[config.mk]
export PLATFORM = ihp-sg13g2
export DESIGN_NAME = mystic_mem_arbiter
export DESIGN_NICKNAME = d
export VERILOG_FILES = /design/src/rtl/mystic_pkg.sv /design/src/rtl/mystic_mem_arbiter_rr.sv /design/src/rtl/mystic_mem_arbiter.sv
export SDC_FILE = /design/constraint.sdc
export NUM_CORES = 1
export LEC_CHECK = 0
export ABC_AREA = 1
export BUFFER_PORTS_ARGS = -buffer_cell sg13g2_buf_2
export CAP_MARGIN = 40
export CORE_UTILIZATION = 48
export CTS_CLUSTER_SIZE = 4
export DETAILED_ROUTE_END_ITERATION = 8
export MAX_ROUTING_LAYER = Metal4
export PLACE_DENSITY = 0.83
export SETUP_SLACK_MARGIN = 0.5
export SLEW_MARGIN = 5
export SYNTH_ARGS = -nofsm -noshare
export SYNTH_HDL_FRONTEND = slang
export SYNTH_SLANG_ARGS = --single-unit
[constraint.sdc]
create_clock -name clk_i -period 1.21 [get_ports clk_i]
set_input_delay 0.242 -clock clk_i [delete_from_list [all_inputs] [get_ports clk_i]]
set_output_delay 0.242 -clock clk_i [all_outputs]
set_load 0.01 [all_outputs]
[src/rtl/mystic_pkg.sv]
`timescale 1ns/1ps
`default_nettype none
// +----------------------------------------------------------------------------+
// | Module      : mystic_pkg                                                   |
// | Description : Shared types and constants for the mystic memory arbiter:    |
// |               FSM state encoding, grant identifiers and the set of legal   |
// |               LSU byte lengths.                                            |
// | Revision    : 1.0 - initial release                                        |
// +----------------------------------------------------------------------------+
package mystic_pkg;

  // Arbiter transaction FSM.
  typedef enum logic [1:0] {
    ST_IDLE  = 2'd0,
    ST_ISSUE = 2'd1,
    ST_WAIT  = 2'd2,
    ST_RESP  = 2'd3
  } arb_state_t;

  // Requester identity; also the encoding of the round-robin pointer.
  typedef enum logic {
    GNT_IF  = 1'b0,
    GNT_LSU = 1'b1
  } gnt_t;

  // Legal LSU transfer sizes in bytes.
  localparam logic [4:0] c_len_b1 = 5'd1;
  localparam logic [4:0] c_len_b2 = 5'd2;
  localparam logic [4:0] c_len_b4 = 5'd4;
  localparam logic [4:0] c_len_b8 = 5'd8;

  // Instruction fetches are always one 32-bit word.
  localparam logic [4:0] c_fetch_len = c_len_b4;

  function automatic logic len_is_valid(input logic [4:0] len);
    return (len == c_len_b1) || (len == c_len_b2) ||
           (len == c_len_b4) || (len == c_len_b8);
  endfunction

endpackage : mystic_pkg
`default_nettype wire

[src/rtl/mystic_mem_arbiter_rr.sv]
`timescale 1ns/1ps
`default_nettype none
// +----------------------------------------------------------------------------+
// | Module      : mystic_rr_arb2                                               |
// | Description : Two-way round-robin arbiter between instruction fetch and    |
// |               the LSU. A pointer names the requester that wins the next    |
// |               tie; it flips to the other requester whenever a grant is     |
// |               accepted, so the requester not granted last wins a tie.      |
// | Revision    : 1.0 - initial release                                        |
// |                                                                            |
// | Ports                                                                      |
// |   clk_i        in   clock                                                  |
// |   rstn_i       in   asynchronous active-low reset (pointer -> LSU)         |
// |   req_if_i     in   fetch request pending                                  |
// |   req_lsu_i    in   data request pending                                   |
// |   accept_i     in   current grant taken by the FSM this cycle              |
// |   gnt_valid_o  out  at least one request pending                           |
// |   gnt_o        out  winning requester                                      |
// +----------------------------------------------------------------------------+
module mystic_rr_arb2
  import mystic_pkg::*;
(
  input  logic clk_i,
  input  logic rstn_i,
  input  logic req_if_i,
  input  logic req_lsu_i,
  input  logic accept_i,
  output logic gnt_valid_o,
  output gnt_t gnt_o
);

  gnt_t r_next;

  assign gnt_valid_o = req_if_i | req_lsu_i;

  always_comb begin
    gnt_o = r_next;
    if (req_if_i && !req_lsu_i) begin
      gnt_o = GNT_IF;
    end else if (req_lsu_i && !req_if_i) begin
      gnt_o = GNT_LSU;
    end
  end

  // The pointer follows every accepted grant, including uncontended ones,
  // so a tie always goes to whoever was served less recently.
  always_ff @(posedge clk_i or negedge rstn_i) begin
    if (!rstn_i) begin
      r_next <= GNT_LSU;
    end else if (accept_i && gnt_valid_o) begin
      r_next <= (gnt_o == GNT_LSU) ? GNT_IF : GNT_LSU;
    end
  end

endmodule : mystic_rr_arb2
`default_nettype wire

[src/rtl/mystic_mem_arbiter.sv]
`timescale 1ns/1ps
`default_nettype none
// +----------------------------------------------------------------------------+
// | Module      : mystic_mem_arbiter                                           |
// | Description : Shares one main-memory command port between an instruction  |
// |               fetch unit and an LSU. One transaction at a time:            |
// |               IDLE (grant + latch) -> ISSUE (one strobe) -> WAIT (reads    |
// |               only) -> RESP (one-cycle ack) -> IDLE. Illegal LSU lengths   |
// |               skip memory and are acked with an error.                     |
// | Revision    : 1.0 - initial release                                        |
// |                                                                            |
// | Build option                                                               |
// |   MYSTIC_ARB_TIMEOUT_EN  when defined, a read that sees no                 |
// |                          mem_dout_ready_i for TIMEOUT_CYC WAIT cycles is   |
// |                          aborted: load acks with error and zero data,      |
// |                          fetch acks with a zero instruction.               |
// |                                                                            |
// | Ports                                                                      |
// |   clk_i, rstn_i                    clock, async active-low reset           |
// |   if_req_i, if_addr_i              fetch request (level) and address       |
// |   if_ack_o                         fetch completion pulse                  |
// |   if_instr_o, if_is_compressed_o   fetched word, held until next fetch ack |
// |   lsu_req_i, lsu_we_i              data request (level), write select      |
// |   lsu_addr_i, lsu_byte_len_i       data address, byte count                |
// |   lsu_wdata_i                      store data                              |
// |   lsu_ack_o, lsu_err_o             completion pulse, error with ack        |
// |   lsu_rdata_o                      load data, held until next load ack     |
// |   mem_we_o, mem_rd_instr_o,        one-cycle memory command strobes        |
// |   mem_rd_data_o                                                            |
// |   mem_addr_o, mem_byte_len_o,      command fields, stable until IDLE       |
// |   mem_din_o                                                                |
// |   mem_dout_i, mem_instr_i,         memory read response                    |
// |   mem_is_compressed_i,                                                     |
// |   mem_dout_ready_i                 response valid pulse                    |
// |   busy_o                           high whenever not IDLE                  |
// +----------------------------------------------------------------------------+
module mystic_mem_arbiter
  import mystic_pkg::*;
#(
  parameter int TIMEOUT_CYC = 1024
) (
  input  logic        clk_i,
  input  logic        rstn_i,
  // fetch port
  input  logic        if_req_i,
  input  logic [31:0] if_addr_i,
  output logic        if_ack_o,
  output logic [31:0] if_instr_o,
  output logic        if_is_compressed_o,
  // LSU port
  input  logic        lsu_req_i,
  input  logic        lsu_we_i,
  input  logic [31:0] lsu_addr_i,
  input  logic [4:0]  lsu_byte_len_i,
  input  logic [63:0] lsu_wdata_i,
  output logic        lsu_ack_o,
  output logic        lsu_err_o,
  output logic [63:0] lsu_rdata_o,
  // memory command
  output logic        mem_we_o,
  output logic        mem_rd_instr_o,
  output logic        mem_rd_data_o,
  output logic [31:0] mem_addr_o,
  output logic [4:0]  mem_byte_len_o,
  output logic [63:0] mem_din_o,
  // memory response
  input  logic [63:0] mem_dout_i,
  input  logic [31:0] mem_instr_i,
  input  logic        mem_is_compressed_i,
  input  logic        mem_dout_ready_i,
  // status
  output logic        busy_o
);

  arb_state_t  r_state;
  arb_state_t  w_state_nxt;
  gnt_t        r_gnt;
  gnt_t        w_gnt;
  logic        w_gnt_valid;
  logic        w_accept;
  logic        w_lsu_len_ok;
  logic        w_timeout;

  logic        r_we;
  logic        r_err;
  logic [31:0] r_addr;
  logic [4:0]  r_len;
  logic [63:0] r_din;
  logic [63:0] r_rdata;
  logic [31:0] r_instr;
  logic        r_cmp;

  assign w_lsu_len_ok = len_is_valid(lsu_byte_len_i);

  // --------------------------------------------------------------------------
  // Arbitration
  // --------------------------------------------------------------------------
  mystic_rr_arb2 u_rr_arb (
    .clk_i       (clk_i),
    .rstn_i      (rstn_i),
    .req_if_i    (if_req_i),
    .req_lsu_i   (lsu_req_i),
    .accept_i    (w_accept),
    .gnt_valid_o (w_gnt_valid),
    .gnt_o       (w_gnt)
  );

  // --------------------------------------------------------------------------
  // Read watchdog
  // --------------------------------------------------------------------------
`ifdef MYSTIC_ARB_TIMEOUT_EN
  localparam int                 c_cnt_w    = $clog2(TIMEOUT_CYC + 1);
  localparam logic [c_cnt_w-1:0] c_cnt_last = c_cnt_w'(TIMEOUT_CYC - 1);
  localparam logic [c_cnt_w-1:0] c_cnt_one  = c_cnt_w'(1);

  logic [c_cnt_w-1:0] r_wait_cnt;

  // Held at zero outside WAIT, so it is zero on the first WAIT cycle and
  // reaches TIMEOUT_CYC-1 on the TIMEOUT_CYC-th one.
  always_ff @(posedge clk_i or negedge rstn_i) begin
    if (!rstn_i) begin
      r_wait_cnt <= '0;
    end else if (r_state != ST_WAIT) begin
      r_wait_cnt <= '0;
    end else begin
      r_wait_cnt <= r_wait_cnt + c_cnt_one;
    end
  end

  assign w_timeout = (r_state == ST_WAIT) && !mem_dout_ready_i &&
                     (r_wait_cnt == c_cnt_last);
`else
  logic w_unused_timeout;

  assign w_timeout        = 1'b0;
  assign w_unused_timeout = (TIMEOUT_CYC == 0);
`endif

  // --------------------------------------------------------------------------
  // FSM
  // --------------------------------------------------------------------------
  always_ff @(posedge clk_i or negedge rstn_i) begin
    if (!rstn_i) begin
      r_state <= ST_IDLE;
    end else begin
      r_state <= w_state_nxt;
    end
  end

  always_comb begin
    w_state_nxt = r_state;
    w_accept    = 1'b0;
    case (r_state)
      ST_IDLE: begin
        if (w_gnt_valid) begin
          w_accept = 1'b1;
          // An illegal LSU length never reaches memory.
          if ((w_gnt == GNT_LSU) && !w_lsu_len_ok) begin
            w_state_nxt = ST_RESP;
          end else begin
            w_state_nxt = ST_ISSUE;
          end
        end
      end
      ST_ISSUE: begin
        // Memory sends no write response, so stores complete immediately.
        if ((r_gnt == GNT_LSU) && r_we) begin
          w_state_nxt = ST_RESP;
        end else begin
          w_state_nxt = ST_WAIT;
        end
      end
      ST_WAIT: begin
        if (mem_dout_ready_i || w_timeout) begin
          w_state_nxt = ST_RESP;
        end
      end
      ST_RESP: begin
        w_state_nxt = ST_IDLE;
      end
      default: begin
        w_state_nxt = ST_IDLE;
      end
    endcase
  end

  // --------------------------------------------------------------------------
  // Command and response registers
  // --------------------------------------------------------------------------
  always_ff @(posedge clk_i or negedge rstn_i) begin
    if (!rstn_i) begin
      r_gnt   <= GNT_IF;
      r_we    <= 1'b0;
      r_err   <= 1'b0;
      r_addr  <= '0;
      r_len   <= '0;
      r_din   <= '0;
      r_rdata <= '0;
      r_instr <= '0;
      r_cmp   <= 1'b0;
    end else begin
      case (r_state)
        ST_IDLE: begin
          if (w_accept) begin
            r_gnt <= w_gnt;
            if (w_gnt == GNT_LSU) begin
              r_we   <= lsu_we_i;
              r_addr <= lsu_addr_i;
              r_len  <= lsu_byte_len_i;
              r_din  <= lsu_wdata_i;
              r_err  <= !w_lsu_len_ok;
            end else begin
              r_we   <= 1'b0;
              r_addr <= if_addr_i;
              r_len  <= c_fetch_len;
              r_din  <= '0;
              r_err  <= 1'b0;
            end
          end
        end
        ST_WAIT: begin
          // Response data goes straight into the held output registers so it
          // is visible during RESP and survives until the next matching ack.
          if (mem_dout_ready_i) begin
            if (r_gnt == GNT_LSU) begin
              r_rdata <= mem_dout_i;
            end else begin
              r_instr <= mem_instr_i;
              r_cmp   <= mem_is_compressed_i;
            end
          end else if (w_timeout) begin
            if (r_gnt == GNT_LSU) begin
              r_rdata <= '0;
              r_err   <= 1'b1;
            end else begin
              r_instr <= '0;
              r_cmp   <= 1'b0;
            end
          end
        end
        default: begin
        end
      endcase
    end
  end

  // --------------------------------------------------------------------------
  // Outputs (decoded from registered state only)
  // --------------------------------------------------------------------------
  assign mem_we_o       = (r_state == ST_ISSUE) && (r_gnt == GNT_LSU) &&  r_we;
  assign mem_rd_data_o  = (r_state == ST_ISSUE) && (r_gnt == GNT_LSU) && !r_we;
  assign mem_rd_instr_o = (r_state == ST_ISSUE) && (r_gnt == GNT_IF);
  assign mem_addr_o     = r_addr;
  assign mem_byte_len_o = r_len;
  assign mem_din_o      = r_din;

  assign if_ack_o           = (r_state == ST_RESP) && (r_gnt == GNT_IF);
  assign if_instr_o         = r_instr;
  assign if_is_compressed_o = r_cmp;

  assign lsu_ack_o   = (r_state == ST_RESP) && (r_gnt == GNT_LSU);
  assign lsu_err_o   = lsu_ack_o && r_err;
  assign lsu_rdata_o = r_rdata;

  assign busy_o = (r_state != ST_IDLE);

endmodule : mystic_mem_arbiter
`default_nettype wire

# After elaboration in Yosys (flattened, before gate mapping)

Index checks and enable logic that the tools add are counted.

Equality and inequality tests: 9
Multiplexer cells: 21
Bitwise operators: 2
Reduce and logical (&&, ||, !) cells: 25

Operator list:

| cell                                                   | number |
|---|---|
| two-way mux 64 bit                                     | 3 |
| two-way mux 32 bit                                     | 3 |
| logical AND 1 bit                                      | 12 |
| two-way mux 1 bit                                      | 10 |
| case mux 2 bit (4 select lines)                        | 1 |
| two-way mux 2 bit                                      | 3 |
| AND reduction 3 bit                                    | 2 |
| == test 5 x 1 -> 1 bit (second input constant)         | 1 |
| == test 5 x 2 -> 1 bit (second input constant)         | 1 |
| == test 5 x 3 -> 1 bit (second input constant)         | 1 |
| == test 5 x 4 -> 1 bit (second input constant)         | 1 |
| two-way mux 5 bit                                      | 1 |
| == test 2 bit (second input constant)                  | 2 |
| zero test 1 bit                                        | 4 |
| AND reduction 2 bit                                    | 2 |
| logical OR 1 bit                                       | 3 |
| == test 2 x 1 -> 1 bit (second input constant)         | 1 |
| zero test 2 bit                                        | 1 |
| inequality test 2 x 1 -> 1 bit (second input constant) | 1 |
| inequality test 2 bit (second input constant)          | 1 |
| nonzero test 2 bit                                     | 1 |
| NOT 1 bit                                              | 1 |
| OR 1 bit                                               | 1 |

Register bits: 204
Logic and storage cells: 68

# Logic depth before layout (Yosys ltp)

Gate-level depths: netlist of the first run.

Word-level depth: 9
Gate-level depth with buffers: 9
Mapped depth without buffers: 8

# Hierarchy

From an unflattened synthesis of the first run, not the netlist that was laid out.

Cells, all modules: 730
Area total of the unflattened synthesis: 15442.3 sq um

Modules (own cells, without submodules):

| module             | instances | cells each | area an instance (sq um) |
|---|---|---|---|
| mystic_mem_arbiter | 1         | 719        | 15288.1 |
| mystic_rr_arb2     | 1         | 11         | 154.2 |

# Worst setup path before layout of the first run

OpenSTA, ideal clock, no wires.

Path type: input to register
Start point: in if_req_i
End point: reg r_len[4], in the netlist mem_byte_len_o[4]
Library setup time: 121 ps
Data arrival time: 856 ps
Data required time: 1089 ps
Path slack: 232 ps
Stages: 9
Path buffers: 4
Path through: inv_2 -> o21ai_1 -> buf_4 -> nand2_2 -> buf_8 -> nand2_2 -> buf_16 -> buf_16 -> o21ai_1

Word-level cells in the longest chain between the ends: 5

Ends and longest elaborated chain:

| element              | line                        | source |
|---|---|---|
| from (decl)          | mystic_mem_arbiter.sv:45    | `input logic if_req_i,` |
| zero test 1 bit      | mystic_mem_arbiter_rr.sv:40 | `end else if (req_lsu_i && !req_if_i) begin` |
| logical AND 1 bit    | mystic_mem_arbiter_rr.sv:40 |  |
| two-way mux 1 bit    | mystic_mem_arbiter_rr.sv:40 |  |
| two-way mux 1 bit    | mystic_mem_arbiter_rr.sv:38 | `if (req_if_i && !req_lsu_i) begin` |
| two-way mux 5 bit    | mystic_mem_arbiter.sv:206   | `if (w_gnt == GNT_LSU) begin` |
| to (signal assigned) | mystic_mem_arbiter.sv:209   | `r_len <= lsu_byte_len_i;` |
| to (signal assigned) | mystic_mem_arbiter.sv:215   | `r_len <= c_fetch_len;` |
| to (decl)            | mystic_mem_arbiter.sv:87    | `logic [4:0] r_len;` |

Parallel ways exist; a longest one is shown, timed or not.
A chain may end at the register's enable or synchronous reset.

# Worst setup path in the final report of the first run

Start point: reg r_state[1]
End point: reg r_din[15], in the netlist mem_din_o[15]

Word-level cells in the longest chain between the ends: 3

Ends and longest elaborated chain:

| element                           | line                                                 | source |
|---|---|---|
| from (decl)                       | mystic_mem_arbiter.sv:75                             | `arb_state_t r_state;` |
| from (signal assigned)            | mystic_mem_arbiter.sv:146                            | `r_state <= w_state_nxt;` |
| zero test 2 bit (*)               | mystic_mem_arbiter.sv:153, mystic_mem_arbiter.sv:202 |  |
| two-way mux 1 bit                 | mystic_mem_arbiter.sv:153                            | `case (r_state)` |
| AND reduction 2 bit (no line) (*) | n/a                                                  |  |
| to (signal assigned)              | mystic_mem_arbiter.sv:210                            | `r_din <= lsu_wdata_i;` |
| to (decl)                         | mystic_mem_arbiter.sv:88                             | `logic [63:0] r_din;` |

Every way passes the cells marked *; elsewhere a longest branch is shown, timed or not.

==> results.py, run 1 <==
metrics = {
    "hold_path": {
        "worstHoldStart": "lsu_wdata_i[57]",
        "hold_class": "in2reg",
    },
    "synth": {
        "ys_warn_count": 1,
        "synth_nets": 965,
        "synthMuxAreaShare_pct": 11.3,
        "synthTopCellsByArea": "dfrbpq_1 (64%), mux2_1 (11%), o21ai_1 (8.0%), nand2_1 (5.1%), inv_1 (2.6%)",
        "synth-compound-area-share_pct": 9.99,
        "synth_cell_types": 24,
        "syn_area_sq_um": 15600,
        "synth_xor_area_share_pct": 0.186,
        "synth_comb_area_leader": "multiplexers",
        "yosysSeqAreaShare_pct": 64.0,
        "yosys.area_share.simple_pct": 6.37,
        "synth_flop_cell": "dfrbpq_1",
        "synthCells": 729,
        "yosysTopAreaCell": "dfrbpq_1",
        "synth_top_area_share_pct": 64.0,
        "ys_ff_latch": 204,
        "syn_area_per_cell_sq_um": 21.4,
    },
    "finish": {
        "multi_input_area_sq_um": 4490,
        "final-seq-area_sq_um": 10300,
        "layout-drive-gt1-share_pct": 51.5,
        "diodes": 0,
        "final.fill_count": 601,
        "fin_nets": 1814,
        "area_growth_syn_to_layout_pct": 85.2,
        "layout.cells.non_filler": 1585,
    },
    "global_route": {
        "grt_use_total_pct": 22.5,
        "gr-total-overflow": 0,
        "grt_pass1_wl_mm": 82.8,
        "antenna_found_initial": 0,
        "grt_max_degree": 9,
        "grt_pass1_vias": 9466,
    },
    "timing": {
        "fin_ws_ns": -0.115,
        "fin_hold_ws_ns": 0.0974,
        "rsz0062_at_grt": "yes",
        "relSlewSlack_pct": 88.8,
        "setup_violations": 74,
        "drv_fanout": 0,
        "tightest_slew_ns": 0.281,
        "hold_viol_final": 0,
        "fin_crit_ns": 1.33,
        "skew_ns": 0.00877,
        "fmax_ghz": 0.755,
        "finalMaxSlewViolations": 0,
        "period_share_pct": 110,
    },
    "setup_path": {
        "crit_type": "reg2reg",
        "cp-startpoint": "r_state[1]",
        "crit_family": "buffers and inverters",
        "slowest_delay_ns": 0.20,
        "worstSetupEndpointType": "register",
        "cp_slowest_cell": "dfrbpq_2",
        "critPathBufInv": 6,
        "path_max_fanout": 8,
        "cp_cell_sequence": "buf_2 -> nor2_2 -> buf_2 -> nand2_2 -> inv_4 -> nand2_2 -> buf_8 -> buf_16 -> buf_16 -> o21ai_1",
        "cp-start-kind": "register",
        "critical_path_required_ns": 1.37,
        "cp.arrival_ns": 1.48,
        "reg2reg_slack_ns": -0.12,
        "worstReg2RegStart": "r_state[1]",
    },
    "die": {
        "core_sq_um": 32000,
        "die-height_microns": 215,
        "ios": 441,
        "tapCellCount": 0,
        "start_util_pct": 48.8,
        "die_w_microns": 215,
        "fp-row-count": 47,
        "dieArea_sq_um": 46400,
    },
    "clocking": {
        "cts_made_buffers": 60,
        "root_buffer": "buf_8",
        "tritoncts": "done",
        "cts_buffer_depth": 3,
        "clk_pin_slew_ns": 0.02,
        "htreeDepth": 3,
        "clock_latency_ns": 0.33,
        "clock-sinks": 204,
    },
    "power": {
        "p_leak_nw": 647,
        "ir_drop_mv": 27.8,
        "p_total_w": 0.0412,
        "power_density_nw_per_um2": 1420,
    },
    "drt": {
        "via_per_inst": 6.72,
        "drtPass1Iterations": 6,
        "routedWlPerCell_microns": 44.9,
        "vias": 10700,
        "drtIter0Drc": 1298,
        "antenna_left": 0,
        "wirelength_mm": 71.2,
        "drcViolationCount": 0,
    },
    "flow_run": {
        "max-cap-violations": 0,
    },
    "placed_design": {
        "placedCellCount": 1250,
        "gp_congestion": 0.775,
        "port_buffers": 440,
        "hpwl_mm": 34.1,
    },
    "status": {
        "status": "complete, but fails checks",
        "violations": "negative setup slack",
    },
}
worst paths after layout:
path | cells past startpoint | endpoint
max | 10 | mem_din_o[15]
min in group asynchronous | 1 | if_instr_o[7]
max reg2reg | 10 | mem_din_o[15]
max in group asynchronous | 4 | mem_addr_o[8]
min reg2reg | 2 | r_err
min | 3 | mem_din_o[57]
Yosys cell counts, types with 2 or more instances:
library cell  count
nand2_2           4
nor2_2            2
buf_1             7
nor2_1            6
nand2b_1          2
mux2_1           97
buf_16            8
buf_2            13
nand3_1           2
nand2_1         109
inv_1            76
o21ai_1         138
dfrbpq_1        204
buf_4             9
a21oi_1          34
nor2b_1           2
buf_8             8
xnor2_1           2
cell type report:
cell class / count / area share, %
flip-flops and latches: 204 / 35.5
repair buffers: 832 / 37.8
multi-input cells: 402 / 15.5
inverters: 78 / 1.59
clock buffers: 69 / 9.61
flip-flops by register name, summed over array words and instances (netlist names):
register            cells
r_state                 2
mem_addr_o             32
mem_byte_len_o          5
r_err                   1
if_instr_o             32
lsu_rdata_o            64
mem_din_o              64
r_we                    1
r_gnt                   1
u_rr_arb.r_next         1
if_is_compressed_o      1
per-stage QoR:
step | setup TNS, ns | utilization [%] | worst slack, ns | cell area [sq um]
2_1_floorplan | 0 | - | 0.240 | 15900
3_3_place_gp | 0 | 62.5 | 0.0614 | 20000
3_5_place_dp | -1.41 | 62.6 | -0.119 | 20000
4_1_cts | 0 | 84.1 | 0.0394 | 26900
5_1_grt | -8.90 | 90.5 | -0.158 | 28900
6_report | -2.80 | 90.5 | -0.115 | 28900
repair_timing:
| action | 4_1_cts | 5_1_grt |
|---|---|---|
| gates resized for setup | 352 | 159 |
| setup buffers | 167 | 99 |
| setup endpoints to repair | 408 | 413 |
| hold endpoints to repair | 0 | 0 |
| pin swaps | 19 | 17 |
| hold buffers | 0 | 0 |
worst reg2reg max path, stage by stage, from the launching register on:
cell and delay (ns):
dfrbpq_2 0.20, buf_2 0.09, nor2_2 0.07, buf_2 0.10
nand2_2 0.09, inv_4 0.05, nand2_2 0.11, buf_8 0.11
buf_16 0.09, buf_16 0.08, o21ai_1 0.17
layer usage:
| metal | vias to the layer above | wire, microns | track usage (%) |
|---|---|---|---|
| Metal1 | 4288 | - | - |
| Metal2 | 5347 | 36600 | 44.5 |
| Metal3 | 1020 | 25000 | 20.9 |
| Metal4 | 0 | 9630 | 2.68 |
| Metal5 | - | 0 | - |
where the power goes:
part	internal (W)	total (W)	switching (W)
clock	0.00724	0.0103	0.00309
sequential	0.0138	0.0157	0.00187
combinational	0.00905	0.0151	0.00609
total	0.0301	0.0412	0.0110
kinds of logic after synthesis:
kind of cell | Yosys count
flip-flops | 204
multiplexers | 97
AO/OA/AOI/OAI | 172
AND/OR/NAND/NOR | 131
buffers and inverters | 123
XOR/XNOR | 2
placed cells by master, fill, tap and decap left out, types with 3 or more instances in the layout:
cell	netlist	final
a21oi_1	34	33
buf_1	7	286
buf_16	8	87
buf_2	13	323
buf_4	9	8
buf_8	8	197
dfrbpq_1	204	53
dfrbpq_2	0	151
inv_1	76	72
inv_4	1	4
mux2_1	97	96
nand2_1	109	80
nand2_2	4	33
nor2_1	6	3
nor2_2	2	5
o21ai_1	138	138
Note: power is estimated with default switching activity, not from simulation.
==> run 2, diff against run 1 <==
--- a/config.mk
+++ b/config.mk
@@ -17,4 +17,5 @@
 export SLEW_MARGIN = 5
 export SYNTH_ARGS = -nofsm -noshare
 export SYNTH_HDL_FRONTEND = slang
+export SYNTH_HIERARCHICAL = 1
 export SYNTH_SLANG_ARGS = --single-unit
==> run 2 against run 1 <==
The run still ends with negative setup slack unresolved. Clock skew decreased by 0.0016 ns. Critical path depth down 1. Power up 6.5%. Sequential share of layout area fell by 1.9 points. Global-route usage increased by 1.0 points. Clock power about the same. Highest routed layer unchanged.
==> results.py, run 2 <==
metrics = {
    "die": {
        "start_util_pct": 48.5,
        "core_sq_um": 31800,
        "ios": 441,
        "fp-row-count": 47,
        "tapCellCount": 0,
        "dieArea_sq_um": 46000,
        "die-height_microns": 214,
        "die_w_microns": 214,
    },
    "drt": {
        "routedWlPerCell_microns": 49.0,
        "drtIter0Drc": 1572,
        "vias": 11500,
        "drcViolationCount": 0,
        "wl_metal4_mm": 11.7,
        "antenna_left": 0,
        "wirelength_metal2_mm": 38.0,
        "wirelength_mm": 81.0,
        "via_per_inst": 6.97,
        "routed-wl-metal3_mm": 31.2,
        "drtPass1Iterations": 5,
    },
    "clocking": {
        "tritoncts": "done",
        "htreeDepth": 3,
        "cts_made_buffers": 60,
        "clk_pin_slew_ns": 0.03,
        "clock-sinks": 204,
        "root_buffer": "buf_8",
        "cts_buffer_depth": 3,
        "clock_latency_ns": 0.34,
    },
    "synth": {
        "yosysTopAreaCell": "dfrbpq_1",
        "synth.most_common_cell": "dfrbpq_1",
        "synth_cell_types": 25,
        "yosysSeqAreaShare_pct": 64.7,
        "yosys.area_share.simple_pct": 8.48,
        "synth_flop_cell": "dfrbpq_1",
        "ys_warn_count": 4,
        "syn_area_per_cell_sq_um": 21.2,
        "ys_ff_latch": 204,
        "synth_comb_area_leader": "multiplexers",
        "synth-compound-area-share_pct": 8.21,
        "syn_area_sq_um": 15400,
        "synthMuxAreaShare_pct": 11.4,
        "synthCells": 730,
        "synth_common_cells": "dfrbpq_1 (204), o21ai_1 (136), nand2_1 (111)",
        "synth_top_area_share_pct": 64.7,
        "synth_xor_area_share_pct": 0.188,
        "synth_nets": 966,
        "synthTopCellsByArea": "dfrbpq_1 (65%), mux2_1 (11%), o21ai_1 (8.0%), nand2_1 (5.2%), inv_1 (2.6%)",
    },
    "timing": {
        "tightest_slew_ns": 0.285,
        "rsz0062_at_grt": "yes",
        "finalMaxSlewViolations": 0,
        "fin_setup_tns_ns": -1.15,
        "skew_ns": 0.00716,
        "fin_crit_ns": 1.27,
        "fmax_ghz": 0.788,
        "relSlewSlack_pct": 88.6,
        "fin_ws_ns": -0.0587,
        "setup_violations": 40,
        "period_share_pct": 105,
        "hold_viol_final": 0,
        "drv_fanout": 0,
    },
    "placed_design": {
        "gp_congestion": 0.775,
        "hpwl_mm": 32.7,
        "placed_cell_area_sq_um": 20000,
        "placedCellCount": 1246,
        "pre_cts_ws_ns": -0.000409,
        "port_buffers": 440,
    },
    "global_route": {
        "antenna_found_initial": 0,
        "grt_pass1_vias": 9580,
        "grt_use_total_pct": 23.5,
        "gr-total-overflow": 0,
        "grt_pass1_wl_mm": 85.3,
        "grt_max_degree": 9,
    },
    "hold_path": {
        "hold_class": "in2reg",
    },
    "finish": {
        "diodes": 0,
        "layout_common_cells": "buf_1 (333), buf_2 (311), buf_8 (210)",
        "layout.cells.non_filler": 1653,
        "design_area_sq_um": 30600,
        "final_common_cell": "buf_1",
        "fin_nets": 1882,
        "area_growth_syn_to_layout_pct": 98.3,
        "layout-drive-gt1-share_pct": 54.4,
    },
    "setup_path": {
        "crit_type": "reg2reg",
        "crit_family": "buffers and inverters",
        "worstSetupEndpointType": "register",
        "cp.arrival_ns": 1.47,
        "path_max_fanout": 8,
        "cp_cell_sequence": "inv_4 -> buf_1 -> nor2_2 -> buf_1 -> nand3_1 -> buf_8 -> buf_8 -> buf_16 -> mux2_1",
        "cp-start-kind": "register",
        "critPathBufInv": 6,
        "cp_slowest_cell": "dfrbpq_2",
        "critical_path_required_ns": 1.41,
        "slowest_delay_ns": 0.21,
        "reg2reg_slack_ns": -0.06,
    },
    "power": {
        "p_leak_nw": 589,
        "p_total_w": 0.0438,
        "ir_drop_mv": 20.4,
        "power_density_nw_per_um2": 1430,
    },
    "status": {
        "status": "complete, but fails checks",
        "violations": "negative setup slack",
    },
    "flow_run": {
        "max-cap-violations": 0,
    },
}
==> run 2: metrics by stage <==
step                      hold slack [ns]  utilization, %
after floorplan                     0.267               -
after global placement              0.276            62.9
after detailed placement            0.281            62.9
after CTS                          0.0588            86.4
after global routing               0.0556            96.3
final                              0.0818            96.3
==> run 2: final timing paths <==
| kind | start | endpoint | depth (start not counted) |
|---|---|---|---|
| min reg2reg | mem_addr_o[8] | mem_addr_o[8] | 2 |
| max reg2reg | r_state[1] | if_instr_o[22] | 9 |
| max | r_state[1] | if_instr_o[22] | 9 |
| max in group asynchronous | rstn_i | lsu_rdata_o[27] | 3 |
| min in group asynchronous | rstn_i | mem_din_o[28] | 2 |
| min | lsu_wdata_i[56] | mem_din_o[56] | 3 |
==> run 2: report_power, final <==
part	switching (W)	internal [W]	total, W
clock network	0.00329	0.00724	0.0105
registers	0.00208	0.0140	0.0160
logic	0.00698	0.0103	0.0173
==> run 2: logic make-up (layout without fill, tap and decap cells) <==
| group | count (synthesis) | count (layout) |
|---|---|---|
| flip-flops | 204 | 204 |
| multiplexers | 97 | 97 |
| XOR/XNOR | 2 | 2 |
| buffers and inverters | 122 | 1045 |
| AO/OA/AOI/OAI | 139 | 139 |
| AND/OR/NAND/NOR | 166 | 166 |
==> run 2: tightest hold or removal path, stage by stage <==
cell     delay, ns
buf_2         0.06
nand2_2       0.03
o21ai_1       0.04
==> run 2: what timing repair did <==
| action | in CTS | in global routing |
|---|---|---|
| endpoints found under the setup margin | 408 | 409 |
| hold buffers | 0 | 0 |
| pin swaps | 38 | 9 |
| gates cloned | 0 | 0 |
| resized for setup | 380 | 257 |
| setup buffers | 209 | 129 |
==> run 2: final cells by class <==
cell class | count | area (sq um)
Clock buffer | 69 | 2780
Fill cell | 396 | 1180
Inverter | 80 | 494
Multi-Input combinational cell | 404 | 4710
Sequential cell | 204 | 10300
Timing Repair Buffer | 896 | 12400
==> run 2: layer usage <==
metal	global-route usage, %	up-vias	part of all wire, %
Metal5	-	-	0
Metal4	3.66	0	14
Metal3	22.7	1279	39
Metal2	44.5	5858	47
Metal1	-	4389	-
==> run 3, diff against run 2 <==
--- a/config.mk
+++ b/config.mk
@@ -12,7 +12,7 @@
 export CTS_CLUSTER_SIZE = 4
 export DETAILED_ROUTE_END_ITERATION = 8
 export MAX_ROUTING_LAYER = Metal4
-export PLACE_DENSITY = 0.83
+export PLACE_DENSITY = 0.87
 export SETUP_SLACK_MARGIN = 0.5
 export SLEW_MARGIN = 5
 export SYNTH_ARGS = -nofsm -noshare
==> run 3 against run 2 <==
The run still ends with negative setup slack unresolved. Combinational power is 9% lower. Critical endpoint is now mem_din_o[18]. Largest power group is now sequential cells. Non-clock buffer count down 41. Critical path depth grew 1. Clock-buffer cell count up 1. Global-route usage decreased by 1.6 points. Final cell count decreased by 2.4%. Utilization shrank 3.4 points. Clock power hardly changed. Sequential power about the same.
==> results.py, run 3 (same netlist as run 2, synthesis figures left out) <==
metrics = {
    "global_route": {
        "grt_use_total_pct": 21.9,
        "grt_max_degree": 9,
        "grt_pass1_wl_mm": 80.0,
        "gr-total-overflow": 0,
        "grt_pass1_vias": 9319,
        "antenna_found_initial": 0,
    },
    "power": {
        "switching_share_pct": 27.2,
        "power_density_nw_per_um2": 1420,
        "p_total_w": 0.0419,
        "p_seq_share_pct": 37.7,
        "power_frac_clock_pct": 24.8,
        "ir_drop_mv": 34.3,
        "p_int_w": 0.0305,
        "switchingPower_w": 0.0114,
        "power.share.combinational_pct": 37.5,
        "p_leak_nw": 611,
    },
    "timing": {
        "fmax_ghz": 0.814,
        "fin_setup_tns_ns": -0.0214,
        "setup_violations": 3,
        "tightest_slew_ns": 0.281,
        "rsz0062_at_grt": "yes",
        "drv_fanout": 0,
        "relSlewSlack_pct": 88.8,
        "finalMaxSlewViolations": 0,
        "period_share_pct": 101,
        "fin_ws_ns": -0.0178,
        "fin_hold_ws_ns": 0.0779,
        "fin_crit_ns": 1.23,
        "skew_ns": 0.0142,
        "hold_viol_final": 0,
    },
    "hold_path": {
        "hold_depth": 3,
        "whs_endpoint": "mem_din_o[58]",
        "worstHoldStart": "lsu_wdata_i[58]",
        "hold_class": "in2reg",
    },
    "setup_path": {
        "slowest_delay_ns": 0.20,
        "crit_top_cell": "nand2_2",
        "reg2reg_to": "mem_din_o[18]",
        "cp_cell_sequence": "inv_4 -> nand2_2 -> inv_2 -> nand2_2 -> nor2b_2 -> buf_8 -> buf_2 -> buf_8 -> nand2_2 -> o21ai_1",
        "cp_slowest_cell": "dfrbpq_2",
        "path_max_fanout": 6,
        "crit_type": "reg2reg",
        "worstReg2RegStart": "r_state[1]",
        "critical_path_required_ns": 1.37,
        "reg2reg_slack_ns": -0.02,
        "cp.arrival_ns": 1.39,
        "cp-start-kind": "register",
        "reg2reg_depth": 10,
        "worstSetupEndpointType": "register",
    },
    "clocking": {
        "cts_made_buffers": 60,
        "clk_pin_slew_ns": 0.02,
        "cts_buffer_depth": 3,
        "tritoncts": "done",
        "clock_latency_ns": 0.33,
        "clock-sinks": 204,
        "htreeDepth": 3,
        "root_buffer": "buf_8",
    },
    "placed_design": {
        "hpwl_mm": 33.5,
        "gp_congestion": 0.768,
        "port_buffers": 440,
        "placed_cell_area_sq_um": 20000,
    },
    "drt": {
        "drtIter0Drc": 1370,
        "drtPass1Iterations": 7,
        "via_per_inst": 6.76,
        "antenna_left": 0,
        "routedWlPerCell_microns": 45.5,
        "vias": 10900,
        "drcViolationCount": 0,
        "wirelength_mm": 73.4,
    },
    "status": {
        "status": "complete, but fails checks",
        "violations": "negative setup slack",
    },
    "die": {
        "dieArea_sq_um": 46000,
        "die_w_microns": 214,
        "core_sq_um": 31800,
        "die-height_microns": 214,
        "tapCellCount": 0,
        "fp-row-count": 47,
        "start_util_pct": 48.5,
        "ios": 441,
    },
    "finish": {
        "fin_nets": 1841,
        "area_growth_syn_to_layout_pct": 91.3,
        "design_area_sq_um": 29500,
        "layout-drive-gt1-share_pct": 53.6,
        "layout_common_cells": "buf_2 (338), buf_1 (296), buf_8 (178)",
        "final.fill_count": 535,
        "final_common_cell": "buf_2",
        "diodes": 0,
    },
    "flow_run": {
        "max-cap-violations": 0,
    },
}
run 3: power by group through the flow:
stage / sequential [W] / combinational [W] / clock [W]
after floorplan: 0.0150 / 0.00344 / 0
after global placement: 0.0145 / 0.00728 / 0
after detailed placement: 0.0146 / 0.00753 / 0
after CTS: 0.0148 / 0.0114 / 0.00994
after global routing: 0.0159 / 0.0162 / 0.0105
final: 0.0158 / 0.0157 / 0.0104
run 3: worst max path at each step:
stage | slack, ns | to | startpoint
floorplan | 0.26 | mem_byte_len_o[4] | lsu_req_i
global placement | 0.05 | mem_din_o[3] | lsu_req_i
detailed placement | -0.22 | mem_byte_len_o[2] | lsu_req_i
CTS | 0.07 | lsu_err_o | r_state[0]
global route | -0.07 | mem_din_o[18] | r_state[0]
finish | -0.02 | mem_din_o[18] | r_state[1]
run 3: area by class of cell:
class	instances	area [sq um]	share of cell area (%)
Timing Repair Buffer	855	11300	38.4
Sequential cell	204	10300	34.7
Multi-Input combinational cell	404	4660	15.8
Clock buffer	70	2790	9.44
Inverter	80	490	1.66
run 3: per-layer routing:
layer	global-route usage, %	wire [microns]	up-vias
Metal2	42.1	35800	5500
Metal5	-	0	-
Metal3	21.9	27900	1077
Metal1	-	-	4320
Metal4	1.88	9690	0
run 3: worst max-delay path: cells and delay by family, from the launching register on:
kind                   cells  cell delay, ns
AO/OA/AOI/OAI              1            0.08
flip-flops                 1            0.20
AND/OR/NAND/NOR            4            0.37
buffers and inverters      5            0.41
run 3: repair_timing:
item	4_1_cts	5_1_grt
setup buffers	191	112
pin swaps	25	22
resized for setup	301	248
hold buffers	0	0
setup endpoints to repair	408	409
run 3: per-stage QoR:
stage | worst slack, ns | utilization, % | instances
3_5_place_dp | -0.215 | 63.0 | 1240
4_1_cts | 0.0699 | 84.2 | 1501
2_1_floorplan | 0.262 | - | 730
3_3_place_gp | 0.0535 | 62.9 | 1238
6_report | -0.0178 | 92.9 | 1613
5_1_grt | -0.0679 | 92.9 | 1613
